**config.mk**
```make
export PLATFORM = ihp-sg13g2
export DESIGN_NAME = pipe_stage_skid_flat
export DESIGN_NICKNAME = d
export VERILOG_FILES = /design/src/rtl/pipe_pkg.sv /design/src/rtl/pipe_stage_skid_if.sv /design/src/rtl/pipe_slot.sv /design/src/rtl/pipe_stage_skid.sv /design/src/flat_wrapper.sv
export SDC_FILE = /design/constraint.sdc
export NUM_CORES = 1
export LEC_CHECK = 0
export ABC_AREA = 1
export BUFFER_PORTS_ARGS = -buffer_cell sg13g2_buf_2
export CAP_MARGIN = 5
export CORE_AREA = 18 18 359 362
export CTS_CLUSTER_SIZE = 8
export DETAILED_ROUTE_END_ITERATION = 8
export DIE_AREA = 0 0 377 380
export PLACE_DENSITY_LB_ADDON = 0.25
export SLEW_MARGIN = 10
export SYNTH_ARGS = -nofsm -noshare
export SYNTH_HDL_FRONTEND = slang
export SYNTH_HIERARCHICAL = 1
export SYNTH_SLANG_ARGS = --single-unit
```
**constraint.sdc**
```tcl
create_clock -name clk -period 2.5 [get_ports clk]
set_input_delay 0.375 -clock clk [delete_from_list [all_inputs] [get_ports clk]]
set_output_delay 0.375 -clock clk [all_outputs]
set_load 0.01 [all_outputs]
```
**src/rtl/pipe_pkg.sv**
```systemverilog
// Shared definitions for the elastic inter-stage pipeline registers:
// standard bundle widths, control-bundle field layout, bubble value and occupancy state.
package pipe_pkg;

  localparam int unsigned IF_ID_DATA_W  = 64;
  localparam int unsigned IF_ID_CTRL_W  = 1;
  localparam int unsigned ID_EX_DATA_W  = 192;
  localparam int unsigned ID_EX_CTRL_W  = 18;
  localparam int unsigned EX_MEM_DATA_W = 128;
  localparam int unsigned EX_MEM_CTRL_W = 7;
  localparam int unsigned MEM_WB_DATA_W = 96;
  localparam int unsigned MEM_WB_CTRL_W = 3;

  // Control bundle layout, LSB first; widths sum to ID_EX_CTRL_W.
  localparam int unsigned CTRL_EXTOP_O    = 0;
  localparam int unsigned CTRL_LUIOP_O    = 1;
  localparam int unsigned CTRL_ALUOP_O    = 2;
  localparam int unsigned CTRL_ALUOP_W    = 4;
  localparam int unsigned CTRL_ALUSRCA_O  = 6;
  localparam int unsigned CTRL_ALUSRC_O   = 7;
  localparam int unsigned CTRL_REGDST_O   = 8;
  localparam int unsigned CTRL_REGDST_W   = 2;
  localparam int unsigned CTRL_MEMREAD_O  = 10;
  localparam int unsigned CTRL_MEMWR_O    = 11;
  localparam int unsigned CTRL_BRANCH_O   = 12;
  localparam int unsigned CTRL_BRANCH_W   = 3;
  localparam int unsigned CTRL_MEMTOREG_O = 15;
  localparam int unsigned CTRL_MEMTOREG_W = 2;
  localparam int unsigned CTRL_REGWR_O    = 17;

  // No register write, no memory access, no branch.
  localparam logic [ID_EX_CTRL_W-1:0] NOP_CTRL = '0;

  typedef enum logic [1:0] {
    ST_EMPTY = 2'd0,
    ST_ONE   = 2'd1,
    ST_TWO   = 2'd2
  } skid_state_e;

  function automatic logic [1:0] level_of(input skid_state_e st);
    case (st)
      ST_ONE:  level_of = 2'd1;
      ST_TWO:  level_of = 2'd2;
      default: level_of = 2'd0;
    endcase
  endfunction

endpackage

```
**src/rtl/pipe_stage_skid_if.sv**
```systemverilog
// Valid/ready handshake bundle carrying one datapath and one control word.
interface pipe_stage_skid_if #(
  parameter int unsigned DATA_W = 192,
  parameter int unsigned CTRL_W = 18
);
  logic              valid;
  logic              ready;
  logic [DATA_W-1:0] data;
  logic [CTRL_W-1:0] ctrl;

  modport master (output valid, output data, output ctrl, input ready);
  modport slave  (input valid, input data, input ctrl, output ready);
endinterface

```
**src/rtl/pipe_slot.sv**
```systemverilog
// Single-entry bundle register with load and clear-to-bubble; clear beats load.
module pipe_slot #(
  parameter int unsigned      DATA_W = 192,
  parameter int unsigned      CTRL_W = 18,
  parameter logic [CTRL_W-1:0] BUBBLE = '0
) (
  input  logic              clk,
  input  logic              reset,
  input  logic              load_i,
  input  logic              clear_i,
  input  logic [DATA_W-1:0] data_i,
  input  logic [CTRL_W-1:0] ctrl_i,
  output logic [DATA_W-1:0] data_o,
  output logic [CTRL_W-1:0] ctrl_o
);

  logic [DATA_W-1:0] data_q;
  logic [CTRL_W-1:0] ctrl_q;

  always_ff @(posedge clk) begin
    if (reset || clear_i) begin
      data_q <= '0;
      ctrl_q <= BUBBLE;
    end else if (load_i) begin
      data_q <= data_i;
      ctrl_q <= ctrl_i;
    end
  end

  assign data_o = data_q;
  assign ctrl_o = ctrl_q;

endmodule

```
**src/rtl/pipe_stage_skid.sv**
```systemverilog
// Elastic pipeline register: 2-entry skid buffer with valid/ready handshake,
// registered in_ready (no out_ready -> in_ready path) and flush to bubble.
module pipe_stage_skid
  import pipe_pkg::*;
#(
  parameter int unsigned       DATA_W      = 192,
  parameter int unsigned       CTRL_W      = 18,
  parameter logic [CTRL_W-1:0] BUBBLE_CTRL = CTRL_W'(NOP_CTRL)
) (
  input  logic                     clk,
  input  logic                     reset,
  input  logic                     flush,
  pipe_stage_skid_if.slave         in_bus,
  pipe_stage_skid_if.master        out_bus,
  output logic [1:0]               level
);

  skid_state_e state_q;

  logic              accept, drain;
  logic              main_load, main_clear, skid_load, skid_clear;
  logic [DATA_W-1:0] main_data_d, skid_data;
  logic [CTRL_W-1:0] main_ctrl_d, skid_ctrl;

  assign in_bus.ready  = (state_q != ST_TWO) && !flush;
  assign out_bus.valid = (state_q != ST_EMPTY);
  assign accept        = in_bus.valid && in_bus.ready;
  assign drain         = out_bus.valid && out_bus.ready;
  assign level         = level_of(state_q);

  // Storage only loads on accept (which needs in_valid) or skid->main moves,
  // so an idle input bus never reaches the registers.
  always_comb begin
    main_load   = 1'b0;
    skid_load   = 1'b0;
    main_clear  = flush;
    skid_clear  = flush;
    main_data_d = in_bus.data;
    main_ctrl_d = in_bus.ctrl;
    case (state_q)
      ST_EMPTY: main_load = accept;
      ST_ONE: begin
        main_load  = accept && drain;
        skid_load  = accept && !drain;
        main_clear = flush || (drain && !accept);
      end
      ST_TWO: begin
        main_load   = drain;
        skid_clear  = flush || drain;
        main_data_d = skid_data;
        main_ctrl_d = skid_ctrl;
      end
      default: ;
    endcase
  end

  always_ff @(posedge clk) begin
    if (reset || flush) begin
      state_q <= ST_EMPTY;
    end else begin
      case (state_q)
        ST_EMPTY: if (accept) state_q <= ST_ONE;
        ST_ONE: begin
          if (accept && !drain)      state_q <= ST_TWO;
          else if (!accept && drain) state_q <= ST_EMPTY;
        end
        ST_TWO:   if (drain) state_q <= ST_ONE;
        default:  state_q <= ST_EMPTY;
      endcase
    end
  end

  pipe_slot #(
    .DATA_W (DATA_W),
    .CTRL_W (CTRL_W),
    .BUBBLE (BUBBLE_CTRL)
  ) u_main (
    .clk     (clk),
    .reset   (reset),
    .load_i  (main_load),
    .clear_i (main_clear),
    .data_i  (main_data_d),
    .ctrl_i  (main_ctrl_d),
    .data_o  (out_bus.data),
    .ctrl_o  (out_bus.ctrl)
  );

  pipe_slot #(
    .DATA_W (DATA_W),
    .CTRL_W (CTRL_W),
    .BUBBLE ('0)
  ) u_skid (
    .clk     (clk),
    .reset   (reset),
    .load_i  (skid_load),
    .clear_i (skid_clear),
    .data_i  (in_bus.data),
    .ctrl_i  (in_bus.ctrl),
    .data_o  (skid_data),
    .ctrl_o  (skid_ctrl)
  );

endmodule

```
**src/flat_wrapper.sv**
```systemverilog
// flat-port wrapper written by rule: the top's interface ports become plain ports
module pipe_stage_skid_flat import pipe_pkg::*;
#(
  parameter int unsigned       DATA_W      = 192,
  parameter int unsigned       CTRL_W      = 18,
  parameter logic [CTRL_W-1:0] BUBBLE_CTRL = CTRL_W'(NOP_CTRL)
)
  (clk, reset, flush, level, in_bus_valid, in_bus_data, in_bus_ctrl, in_bus_ready, out_bus_valid, out_bus_data, out_bus_ctrl, out_bus_ready);
  pipe_stage_skid_if #(.DATA_W(DATA_W), .CTRL_W(CTRL_W)) in_bus_i ();
  pipe_stage_skid_if #(.DATA_W(DATA_W), .CTRL_W(CTRL_W)) out_bus_i ();
  input  logic clk;
  input  logic reset;
  input  logic flush;
  output logic [1:0] level;
  input wire logic [$bits(in_bus_i.valid)-1:0] in_bus_valid;
  input wire logic [$bits(in_bus_i.data)-1:0] in_bus_data;
  input wire logic [$bits(in_bus_i.ctrl)-1:0] in_bus_ctrl;
  output wire logic [$bits(in_bus_i.ready)-1:0] in_bus_ready;
  output wire logic [$bits(out_bus_i.valid)-1:0] out_bus_valid;
  output wire logic [$bits(out_bus_i.data)-1:0] out_bus_data;
  output wire logic [$bits(out_bus_i.ctrl)-1:0] out_bus_ctrl;
  input wire logic [$bits(out_bus_i.ready)-1:0] out_bus_ready;
  assign in_bus_i.valid = in_bus_valid;
  assign in_bus_i.data = in_bus_data;
  assign in_bus_i.ctrl = in_bus_ctrl;
  assign in_bus_ready = in_bus_i.ready;
  assign out_bus_valid = out_bus_i.valid;
  assign out_bus_data = out_bus_i.data;
  assign out_bus_ctrl = out_bus_i.ctrl;
  assign out_bus_i.ready = out_bus_ready;
  pipe_stage_skid #(.DATA_W(DATA_W), .CTRL_W(CTRL_W), .BUBBLE_CTRL(BUBBLE_CTRL)) u_core (.clk(clk), .reset(reset), .flush(flush), .in_bus(in_bus_i), .out_bus(out_bus_i), .level(level));
endmodule
```
==> results of run 1 <==
## sequential cells by signal (all words and copies together) (netlist names)
| register | cells |
|---|---|
| u_core/state_q | 2 |
| u_core/u_main/ctrl_o | 18 |
| u_core/u_main/data_o | 192 |
| u_core/u_skid/ctrl_o | 18 |
| u_core/u_skid/data_o | 192 |
## logic make-up (layout without fill, tap and decap cells)
kind of cell | count (synthesis) | in the layout | share of synthesized area [%]
multiplexers | 210 | 210 | 7.34
AND/OR/NAND/NOR | 1698 | 1698 | 31.6
other | 3 | 422 | 0.0419
buffers and inverters | 1012 | 1609 | 21.1
AO/OA/AOI/OAI | 5 | 5 | 0.0874
flip-flops | 422 | 422 | 39.8
## power groups by stage
stage	combinational, mW	clock (mW)	sequential [mW]
floorplan	1.30	0	9.49
global placement	1.49	0	9.48
detailed placement	1.49	0	9.48
CTS	1.50	5.98	9.40
global route	1.65	6.23	9.41
finish	1.48	5.89	9.40
## worst paths after layout
path / to / slack (ps) / cells after the start
worst min register to register: u_core/u_skid/data_o[189] / 340 / 3
worst max-delay path: u_core/u_main/data_o[38] / 520 / 12
worst max register to register: u_core/u_main/data_o[38] / 520 / 12
worst min-delay path: u_core/u_skid/ctrl_o[1] / 310 / 5
## Yosys cell counts, drive strengths merged
library cell	instances
nand2	1267
inv	848
dfrbpq	422
nor2b	422
mux2	210
buf	164
nor2	7
o21ai	3
tiehi	3
a21oi	2
nand3	1
nor3	1
## routing by layer
layer   GRT usage, %  part of all wire, %  vias to the layer above
Metal4             0                 0.80                        0
Metal3          14.1                   45                      125
Metal5             0                    0                        -
Metal1             -                    -                    11364
Metal2          20.6                   54                     8285
## area by class of cell
class	count	area [µm²]	share of cell area (%)
sequential	422	20700	35.9
multi-input combinational	1913	20300	35.2
timing repair buffer	695	5960	10.3
inverter	848	4630	8.05
tie	422	3060	5.32
clock buffer	65	2950	5.12
clock inverter	1	7.26	0.0126
## worst register-to-register path: cells and delay by family, from the launching register on
kind,cells,stage delay [ps]
simple gates,4,220
mux,1,210
flops,1,220
buf+inv,7,1210
==> run metrics, run 1 <==
outcome completed; post-synth cell types 19; power per cell area 291 nW/µm²; Sw Ratio 17.4%; clk root buf buf_16; Pint 13.8 mW; Synth Register Bits 422; Worst Setup Start Kind register; final hold slack 307 ps; Syn. warnings 6; power share of the clock group 35.1%; clk buf depth 3; post-layout util 49.7%; layout cell share with drive strength beyond 1 33.3%; Core ar. 116000 µm²; PortBufs 428; P&R area growth vs syn 10.9%; Worst Path Buf+Inv 7; Metal2 WL 51500 µm; transition time at the pin with the least slew margin 330 ps; # Taps 0; DRT Pass-1 Iters 5; Initial DRC Count 591; Cells after DPL 4300; post-route ant nets 0; antenna cell count 0; pins over their fanout limit 0; Reg-to-Reg Start u_core/state_q[0]; Metal3 wire len 42800 µm; net switching power 2.92 mW; Skew-Pair Late Insertion Delay 300 ps; die area 143000 µm²; average wire per standard cell 21.8 µm; Total Routing Usage GR 8.52%; synth top area cells dfrbpq_1 40%, buf_16 11%, nand2_2 11%; largest area contributor in the netlist dfrbpq_1; Fin Clk Skew 8.74 ps; max-cap violations 0; GR Overflow Total 0; final setup vio count 0; fmax 505 MHz; required time of the worst setup path 2680 ps; Flop pwr share 56.0%; Reg clk slew, reported paths 30 ps; Die Ht 380 µm; non-filler instance count after layout 4366; Chip Width 377 µm; initial antenna violation count 0; Hold WC Path Type input pin to register; vias per cell 4.53; most common cell after layout, fill and taps aside inv_1; TNS Setup 0 ps; setup bufs post-CTS 0; Initial Util 44.9%; static leakage power 3900 nW; Final Cell Area 57600 µm²; shortest period the worst path allows 1980 ps; largest net degree at the start of global routing 9; post-synthesis sequential area ratio 39.8%; Final Cycle Share 79.3%; Setup WS pre-CTS 408 ps; vias in the first global route 21188; first-pass GRT wire length 144000 µm; critical path cell sequence inv_4, nand2_2, buf_1, buf_1, buf_1, buf_1, buf_1, mux2_1, inv_1, nand2_1, nand2_2, nor2b_2; Num CTS Buffers 62; clk sinks 422; cell family with most CP delay buffers and inverters; filler cell count 7072; Metal4 Routed Length 759 µm; CP peak stage delay 260 ps; I/O pins 429; RSZ-0062 raised after global routing no; syn avg cell area 15.5 µm²; GP Congestion 0.550; Max-slew headroom 86.8%; CP most frequent cell buf_1; H-Tree Depth 3; via count 19774; Pwr Total 16.8 mW; # DRC 0; Crit-path slowest cell buf_1; Final Hold Vio Count 0; post-route setup slack 518 ps; commonest cells after routing, fill and taps aside 845 x inv_1, 752 x nand2_1, 515 x nand2_2; kind of critical path register to register; Area after DPL 54600 µm²; Max VDD drop 21.9 mV; CTS tree done; DP Wirelength 77700 µm; Final Max Tran Viols 0; hold path start in_bus_ctrl[1]; # rows 90; Worst Setup End Kind register; Gate power share 8.8%; hold buffer count at cts 0; Synth top area share 39.8%; Final nets 4579; cts repair resizes 0; CP arrival 2160 ps; CP startpoint u_core/state_q[0]; aggregate routed wire length 95100 µm; Post-Synthesis Cells 3350; crit path max fanout 8; Synth Cell Area 51900 µm²
Power figures use the tool's default switching activity.
==> run 2, diff against run 1 <==
--- a/config.mk
+++ b/config.mk
@@ -5,13 +5,13 @@
 export SDC_FILE = /design/constraint.sdc
 export NUM_CORES = 1
 export LEC_CHECK = 0
-export ABC_AREA = 1
+export ABC_AREA = 0
 export BUFFER_PORTS_ARGS = -buffer_cell sg13g2_buf_2
 export CAP_MARGIN = 5
-export CORE_AREA = 18 18 359 362
+export CORE_AREA = 18 18 315 318
 export CTS_CLUSTER_SIZE = 8
 export DETAILED_ROUTE_END_ITERATION = 8
-export DIE_AREA = 0 0 377 380
+export DIE_AREA = 0 0 333 336
 export PLACE_DENSITY_LB_ADDON = 0.25
 export SLEW_MARGIN = 10
 export SYNTH_ARGS = -nofsm -noshare
==> constraint.sdc (replaced) <==
create_clock -name clk -period 2.05 [get_ports clk]
set_input_delay 0.3075 -clock clk [delete_from_list [all_inputs] [get_ports clk]]
set_output_delay 0.3075 -clock clk [all_outputs]
set_load 0.01 [all_outputs]
==> run 2 against run 1 <==
Against the previous run:
- register-to-register slack got worse by 270 ps
- largest power group unchanged
- clock power rose by 20%
- design area fell by 17%
- via count fell by 15%
- flip-flop and latch count did not move
- final cell count fell by 28%
- fmax rose by 10%
==> run metrics, run 2 <==
layout cell share with drive strength beyond 1 17.7% (was 33.3%); Metal2 WL 45500 µm (was 51500 µm); Max VDD drop 13.6 mV (was 21.9 mV); Core ar. 88600 µm² (was 116000 µm²); Final Cycle Share 87.7% (was 79.3%); Final nets 3346 (was 4579); Post-Synthesis Cells 2088 (was 3350); GR Overflow Total 0 (unchanged); max-cap violations 0 (unchanged); cell family with most CP delay buffers and inverters (unchanged); clk buf depth 3 (unchanged); Reg clk slew, reported paths 30 ps (about the same); static leakage power 2790 nW (was 3900 nW); Crit. path cell count 9 (was 12); Worst Path Buf+Inv 4 (was 7); pins over their fanout limit 0 (unchanged); post-route ant nets 0 (unchanged); power per cell area 409 nW/µm² (was 291 nW/µm²); Die Ht 336 µm (was 380 µm); Max-slew headroom 86.0% (was 86.8%); crit path max fanout 8 (unchanged); Fin Clk Skew 4.98 ps (was 8.74 ps); syn avg cell area 18.9 µm² (was 15.5 µm²); largest net degree at the start of global routing 9 (unchanged); Crit-path slowest cell or2_1 (was buf_1); CP most frequent cell buf_1 (unchanged); commonest cells after routing, fill and taps aside 460 x buf_2, 423 x a21oi_1, 422 x dfrbpq_1, 422 x tiehi, 421 x nand2_1 (was 845 x inv_1, 752 x nand2_1, 515 x nand2_2); Synth Flop Type dfrbpq_1 (unchanged); post-layout util 54.1% (was 49.7%); GP Congestion 0.556 (was 0.550); Final Cell Area 47900 µm² (was 57600 µm²); Synth Cell Area 39400 µm² (was 51900 µm²); # Taps 0 (unchanged); via count 16721 (was 19774); CP arrival 1960 ps (was 2160 ps); CTS tree done (unchanged); Initial DRC Count 818 (was 591); post-synthesis sequential area ratio 52.5% (was 39.8%); clk root buf buf_16 (unchanged); # rows 79 (was 90); final setup vio count 0 (unchanged); critical path cell sequence nor2b_1, nand3b_1, nand2_1, or2_1, buf_8, buf_4, buf_1, buf_1, a21oi_1 (was inv_4, nand2_2, buf_1, buf_1, buf_1, buf_1, buf_1, mux2_1, inv_1, nand2_1, nand2_2, nor2b_2); fmax 556 MHz (was 505 MHz); worst r2r dst u_core/u_main/data_o[147] (was u_core/u_main/data_o[38]); # DRC 0 (unchanged); die area 112000 µm² (was 143000 µm²); most common cell after layout, fill and taps aside buf_2 (was inv_1); H-Tree Depth 3 (unchanged); Synth Register Bits 422 (unchanged); Skew-Pair Late Insertion Delay 290 ps (was 300 ps); kind of critical path register to register (unchanged); vias per cell 5.34 (was 4.53); filler cell count 4954 (was 7072); Hold WC Path Type input pin to register (unchanged); P&R area growth vs syn 21.5% (was 10.9%); Metal3 wire len 33800 µm (was 42800 µm); Metal4 Routed Length 1990 µm (was 759 µm); PortBufs 428 (unchanged); Total Routing Usage GR 9.28% (was 8.52%); Area after DPL 44900 µm² (was 54600 µm²); Worst Setup Start Kind register (unchanged); largest area contributor in the netlist dfrbpq_1 (unchanged); setup bufs post-CTS 0 (unchanged); shortest period the worst path allows 1800 ps (was 1980 ps); clk sinks 422 (unchanged); CP startpoint u_core/state_q[0] (unchanged); FF-to-FF path depth 9 (was 12); TNS Setup 0 ps (unchanged); antenna cell count 0 (unchanged); aggregate routed wire length 81300 µm (was 95100 µm); Synth top area share 52.5% (was 39.8%); RSZ-0062 raised after global routing no (unchanged); Reg-to-Reg Start u_core/state_q[0] (unchanged); first-pass GRT wire length 123000 µm (was 144000 µm); reg-to-reg slack, setup 250 ps (was 520 ps); CP peak stage delay 270 ps (was 260 ps); Initial Util 44.5% (was 44.9%); count leader, synth a21oi_1 (was inv_1); Setup WS pre-CTS 94.3 ps (was 408 ps); non-filler instance count after layout 3133 (was 4366); vias in the first global route 17578 (was 21188); Syn. warnings 6 (unchanged); required time of the worst setup path 2210 ps (was 2680 ps); Worst Setup End Kind register (unchanged); transition time at the pin with the least slew margin 350 ps (was 330 ps); Final Hold Vio Count 0 (unchanged); final hold slack 199 ps (was 307 ps); Post-synth top cells 423 x a21oi_1, 422 x dfrbpq_1, 421 x nand2_1 (was 845 x inv_1, 752 x nand2_1, 515 x nand2_2); Num CTS Buffers 62 (unchanged); Sequential Area 20700 µm² (unchanged); Chip Width 333 µm (was 377 µm); CP endpoint u_core/u_main/data_o[147] (was u_core/u_main/data_o[38]); post-route setup slack 253 ps (was 518 ps); synth top area cells dfrbpq_1 52%, a21oi_1 9.7%, mux2_1 9.7% (was dfrbpq_1 40%, buf_16 11%, nand2_2 11%); Final Max Tran Viols 0 (unchanged); Pwr Total 19.6 mW (was 16.8 mW); average wire per standard cell 25.9 µm (was 21.8 µm); DP Wirelength 65600 µm (was 77700 µm); DRT Pass-1 Iters 5 (unchanged); area of the multi-input gates 14700 µm² (was 20300 µm²); post-synth cell types 24 (was 19); Cells after DPL 3067 (was 4300); outcome completed (unchanged); initial antenna violation count 1 (was 0); I/O pins 429 (unchanged)
-- run 2: worst min-delay path by stage --
stage / start / endpoint / slack, ps / depth (start not counted)
global route: in_bus_data[174] / u_core/u_skid/data_o[174] / 140 / 3
detailed placement: u_core/u_main/data_o[109] / u_core/u_main/data_o[109] / 290 / 2
floorplan: u_core/u_skid/data_o[100] / u_core/u_skid/data_o[100] / 280 / 2
global placement: u_core/u_main/data_o[28] / u_core/u_main/data_o[28] / 290 / 2
CTS: in_bus_data[174] / u_core/u_skid/data_o[174] / 130 / 3
finish: in_bus_data[178] / u_core/u_skid/data_o[178] / 200 / 3
-- run 2: logic make-up (layout without fill, tap and decap cells) --
family / count (synthesis) / in the layout / synth area share, %
compound gates: 427 / 427 / 9.84
buf+inv: 169 / 795 / 10.2
simple gates: 857 / 857 / 17.8
other cells: 3 / 422 / 0.0552
flops: 422 / 422 / 52.5
mux: 210 / 210 / 9.67
-- run 2: layout make-up --
class	instances	share of cell area, %
clock buffer	65	6.15
clock inverter	1	0.0152
inverter	2	0.0227
multi-input combinational	1494	30.7
sequential	422	43.2
tie	422	6.39
timing repair buffer	727	13.6
-- run 2: tightest hold or removal path: stages --
cell and delay (ps):
buf_2 60, nand2_1 40, a21oi_1 50
-- run 2: repair_timing --
item | in CTS | in global routing
hold buffers | 0 | 0
setup endpoints to repair | 0 | 4
gates resized for setup | 0 | 1
hold endpoints to repair | 0 | 0
-- run 2: layer usage --
layer / share of wire, % / up-vias / GRT usage, %
Metal5: 0.0012 / - / 0
Metal3: 42 / 246 / 14.0
Metal1: - / 8912 / -
Metal2: 56 / 7561 / 24.1
Metal4: 2.4 / 2 / 0.111
-- run 2: power by group --
group          switching, mW  internal (mW)
logic                  0.605          0.547
clock network           2.44           4.61
registers             0.0523           11.3
total                   3.10           16.5
==> run 3, diff against run 2 <==
--- a/config.mk
+++ b/config.mk
@@ -8,10 +8,10 @@
 export ABC_AREA = 0
 export BUFFER_PORTS_ARGS = -buffer_cell sg13g2_buf_2
 export CAP_MARGIN = 5
-export CORE_AREA = 18 18 315 318
+export CORE_AREA = 18 18 282 285
 export CTS_CLUSTER_SIZE = 8
 export DETAILED_ROUTE_END_ITERATION = 8
-export DIE_AREA = 0 0 333 336
+export DIE_AREA = 0 0 300 303
 export PLACE_DENSITY_LB_ADDON = 0.25
 export SLEW_MARGIN = 10
 export SYNTH_ARGS = -nofsm -noshare
==> run 3 against run 2 <==
Against the previous run:
- combinational power hardly changed
- design area is 1.4% lower
- largest cell class unchanged
- final cell count decreased by 0.77%
- via count fell by 0.51%
- first-iteration DRC count increased by 2.1%
- critical path type is now register to output pin
- die area shrank 19%
==> run metrics, run 3 (synthesis gave the netlist of run 2 again) <==
final hold slack 140 ps (was 199 ps); Max VDD drop 5.37 mV (was 13.6 mV); PortBufs 428 (unchanged); Final Cell Area 47200 µm² (was 47900 µm²); kind of critical path register to output pin (was register to register); clk buf depth 3 (unchanged); setup bufs post-CTS 0 (unchanged); outcome completed (unchanged); GR Overflow Total 0 (unchanged); filler cell count 3355 (was 4954); vias in the first global route 17317 (was 17578); transition time at the pin with the least slew margin 290 ps (was 350 ps); Worst Setup Start Kind register (unchanged); Hold WC Path Type input pin to register (unchanged); DRT Pass-1 Iters 5 (unchanged); # Taps 0 (unchanged); clk root buf buf_8 (was buf_16); RSZ-0062 raised after global routing no (unchanged); final setup vio count 0 (unchanged); P&R area growth vs syn 19.8% (was 21.5%); # DRC 0 (unchanged); Final Cycle Share 85.2% (was 87.7%); Final nets 3322 (was 3346); Die Ht 303 µm (was 336 µm); Sequential Area 20700 µm² (unchanged); Total Routing Usage GR 11.1% (was 9.28%); first-pass GRT wire length 121000 µm (was 123000 µm); vias per cell 5.35 (was 5.34); Chip Width 300 µm (was 333 µm); Area after DPL 44500 µm² (was 44900 µm²); largest net degree at the start of global routing 9 (unchanged); Num CTS Buffers 62 (unchanged); post-layout util 67.7% (was 54.1%); hold buffer count at cts 0 (unchanged); # rows 70 (was 79); cts repair resizes 0 (unchanged); Skew-Pair Late Insertion Delay 350 ps (was 290 ps); Core ar. 69700 µm² (was 88600 µm²); Reg clk slew, reported paths 30 ps (about the same); Worst Setup End Kind output pin (was register); shortest period the worst path allows 1750 ps (was 1800 ps); CTS tree done (unchanged); max-cap violations 0 (unchanged); commonest cells after routing, fill and taps aside 448 x buf_2, 423 x a21oi_1, 422 x dfrbpq_1, 422 x tiehi, 421 x nand2_1 (was 460 x buf_2, 423 x a21oi_1, 422 x dfrbpq_1, 422 x tiehi, 421 x nand2_1); via count 16636 (was 16721); most common cell after layout, fill and taps aside buf_2 (unchanged); required time of the worst setup path 1740 ps (was 2210 ps); Fin Clk Skew 7.09 ps (was 4.98 ps); GP Congestion 0.552 (was 0.556); crit path max fanout 8 (unchanged); clk sinks 422 (unchanged); DP Wirelength 64200 µm (was 65600 µm); H-Tree Depth 3 (unchanged); static leakage power 1670 nW (was 2790 nW); Max-slew headroom 88.4% (was 86.0%); power per cell area 405 nW/µm² (was 409 nW/µm²); antenna cell count 0 (unchanged); TNS Setup 0 ps (unchanged); pins over their fanout limit 0 (unchanged); Final Max Tran Viols 0 (unchanged); Pwr Total 19.1 mW (was 19.6 mW); CP arrival 1440 ps (was 1960 ps); aggregate routed wire length 79400 µm (was 81300 µm); average wire per standard cell 25.5 µm (was 25.9 µm); Initial DRC Count 835 (was 818); Final Hold Vio Count 0 (unchanged); area of the multi-input gates 14700 µm² (unchanged); fmax 572 MHz (was 556 MHz); post-route ant nets 0 (unchanged); I/O pins 429 (unchanged); initial antenna violation count 0 (was 1); layout cell share with drive strength beyond 1 16.8% (was 17.7%); Initial Util 56.5% (was 44.5%); die area 90900 µm² (was 112000 µm²)
[run 3: through the flow]
stage	cells	setup WS, ps
4_1_cts	3109	237
3_5_place_dp	3043	303
5_1_grt	3109	111
3_3_place_gp	3043	349
6_report	3109	302
2_1_floorplan	2507	813
[run 3: worst max-delay path, stage by stage (launching register included)]
cell	delay, ps
dfrbpq_1	230
nor2b_2	260
buf_2	190
buf_2	160
buf_2	150
buf_2	110
[run 3: routing by layer]
layer   GRT usage [%]  part of all wire (%)  wire length, µm  vias to the layer above
Metal1              -                     -                -                     8853
Metal2           28.0                    55            43300                     7554
Metal3           17.4                    43            34500                      227
Metal4          0.116                   1.9             1510                        2
Metal5              0                0.0013                1                        -
[run 3: final timing paths]
path | start | end | slack [ps] | depth (start not counted)
worst max-delay path | u_core/state_q[1] | level[1] | 300 | 5
worst min-delay path | in_bus_data[181] | u_core/u_skid/data_o[181] | 140 | 3
worst max register to register | u_core/state_q[0] | u_core/u_skid/data_o[34] | 340 | 7
worst min register to register | u_core/u_main/data_o[54] | u_core/u_main/data_o[54] | 300 | 2
[run 3: area by class of cell]
| class | count | area share [%] |
|---|---|---|
| flip-flops and latches | 422 | 43.8 |
| repair buffers | 703 | 12.7 |
| inverters | 2 | 0.0231 |
| multi-input cells | 1494 | 31.1 |
| clock buffers | 65 | 5.83 |
| tie cells | 422 | 6.49 |
| clock inverters | 1 | 0.0154 |
[run 3: power by group]
| group | internal (mW) | total (mW) | switching (mW) |
|---|---|---|---|
| Clock | 4.26 | 6.62 | 2.36 |
| Combinational | 0.530 | 1.13 | 0.604 |
| Sequential | 11.3 | 11.4 | 0.0512 |
| Total | 16.1 | 19.1 | 3.01 |
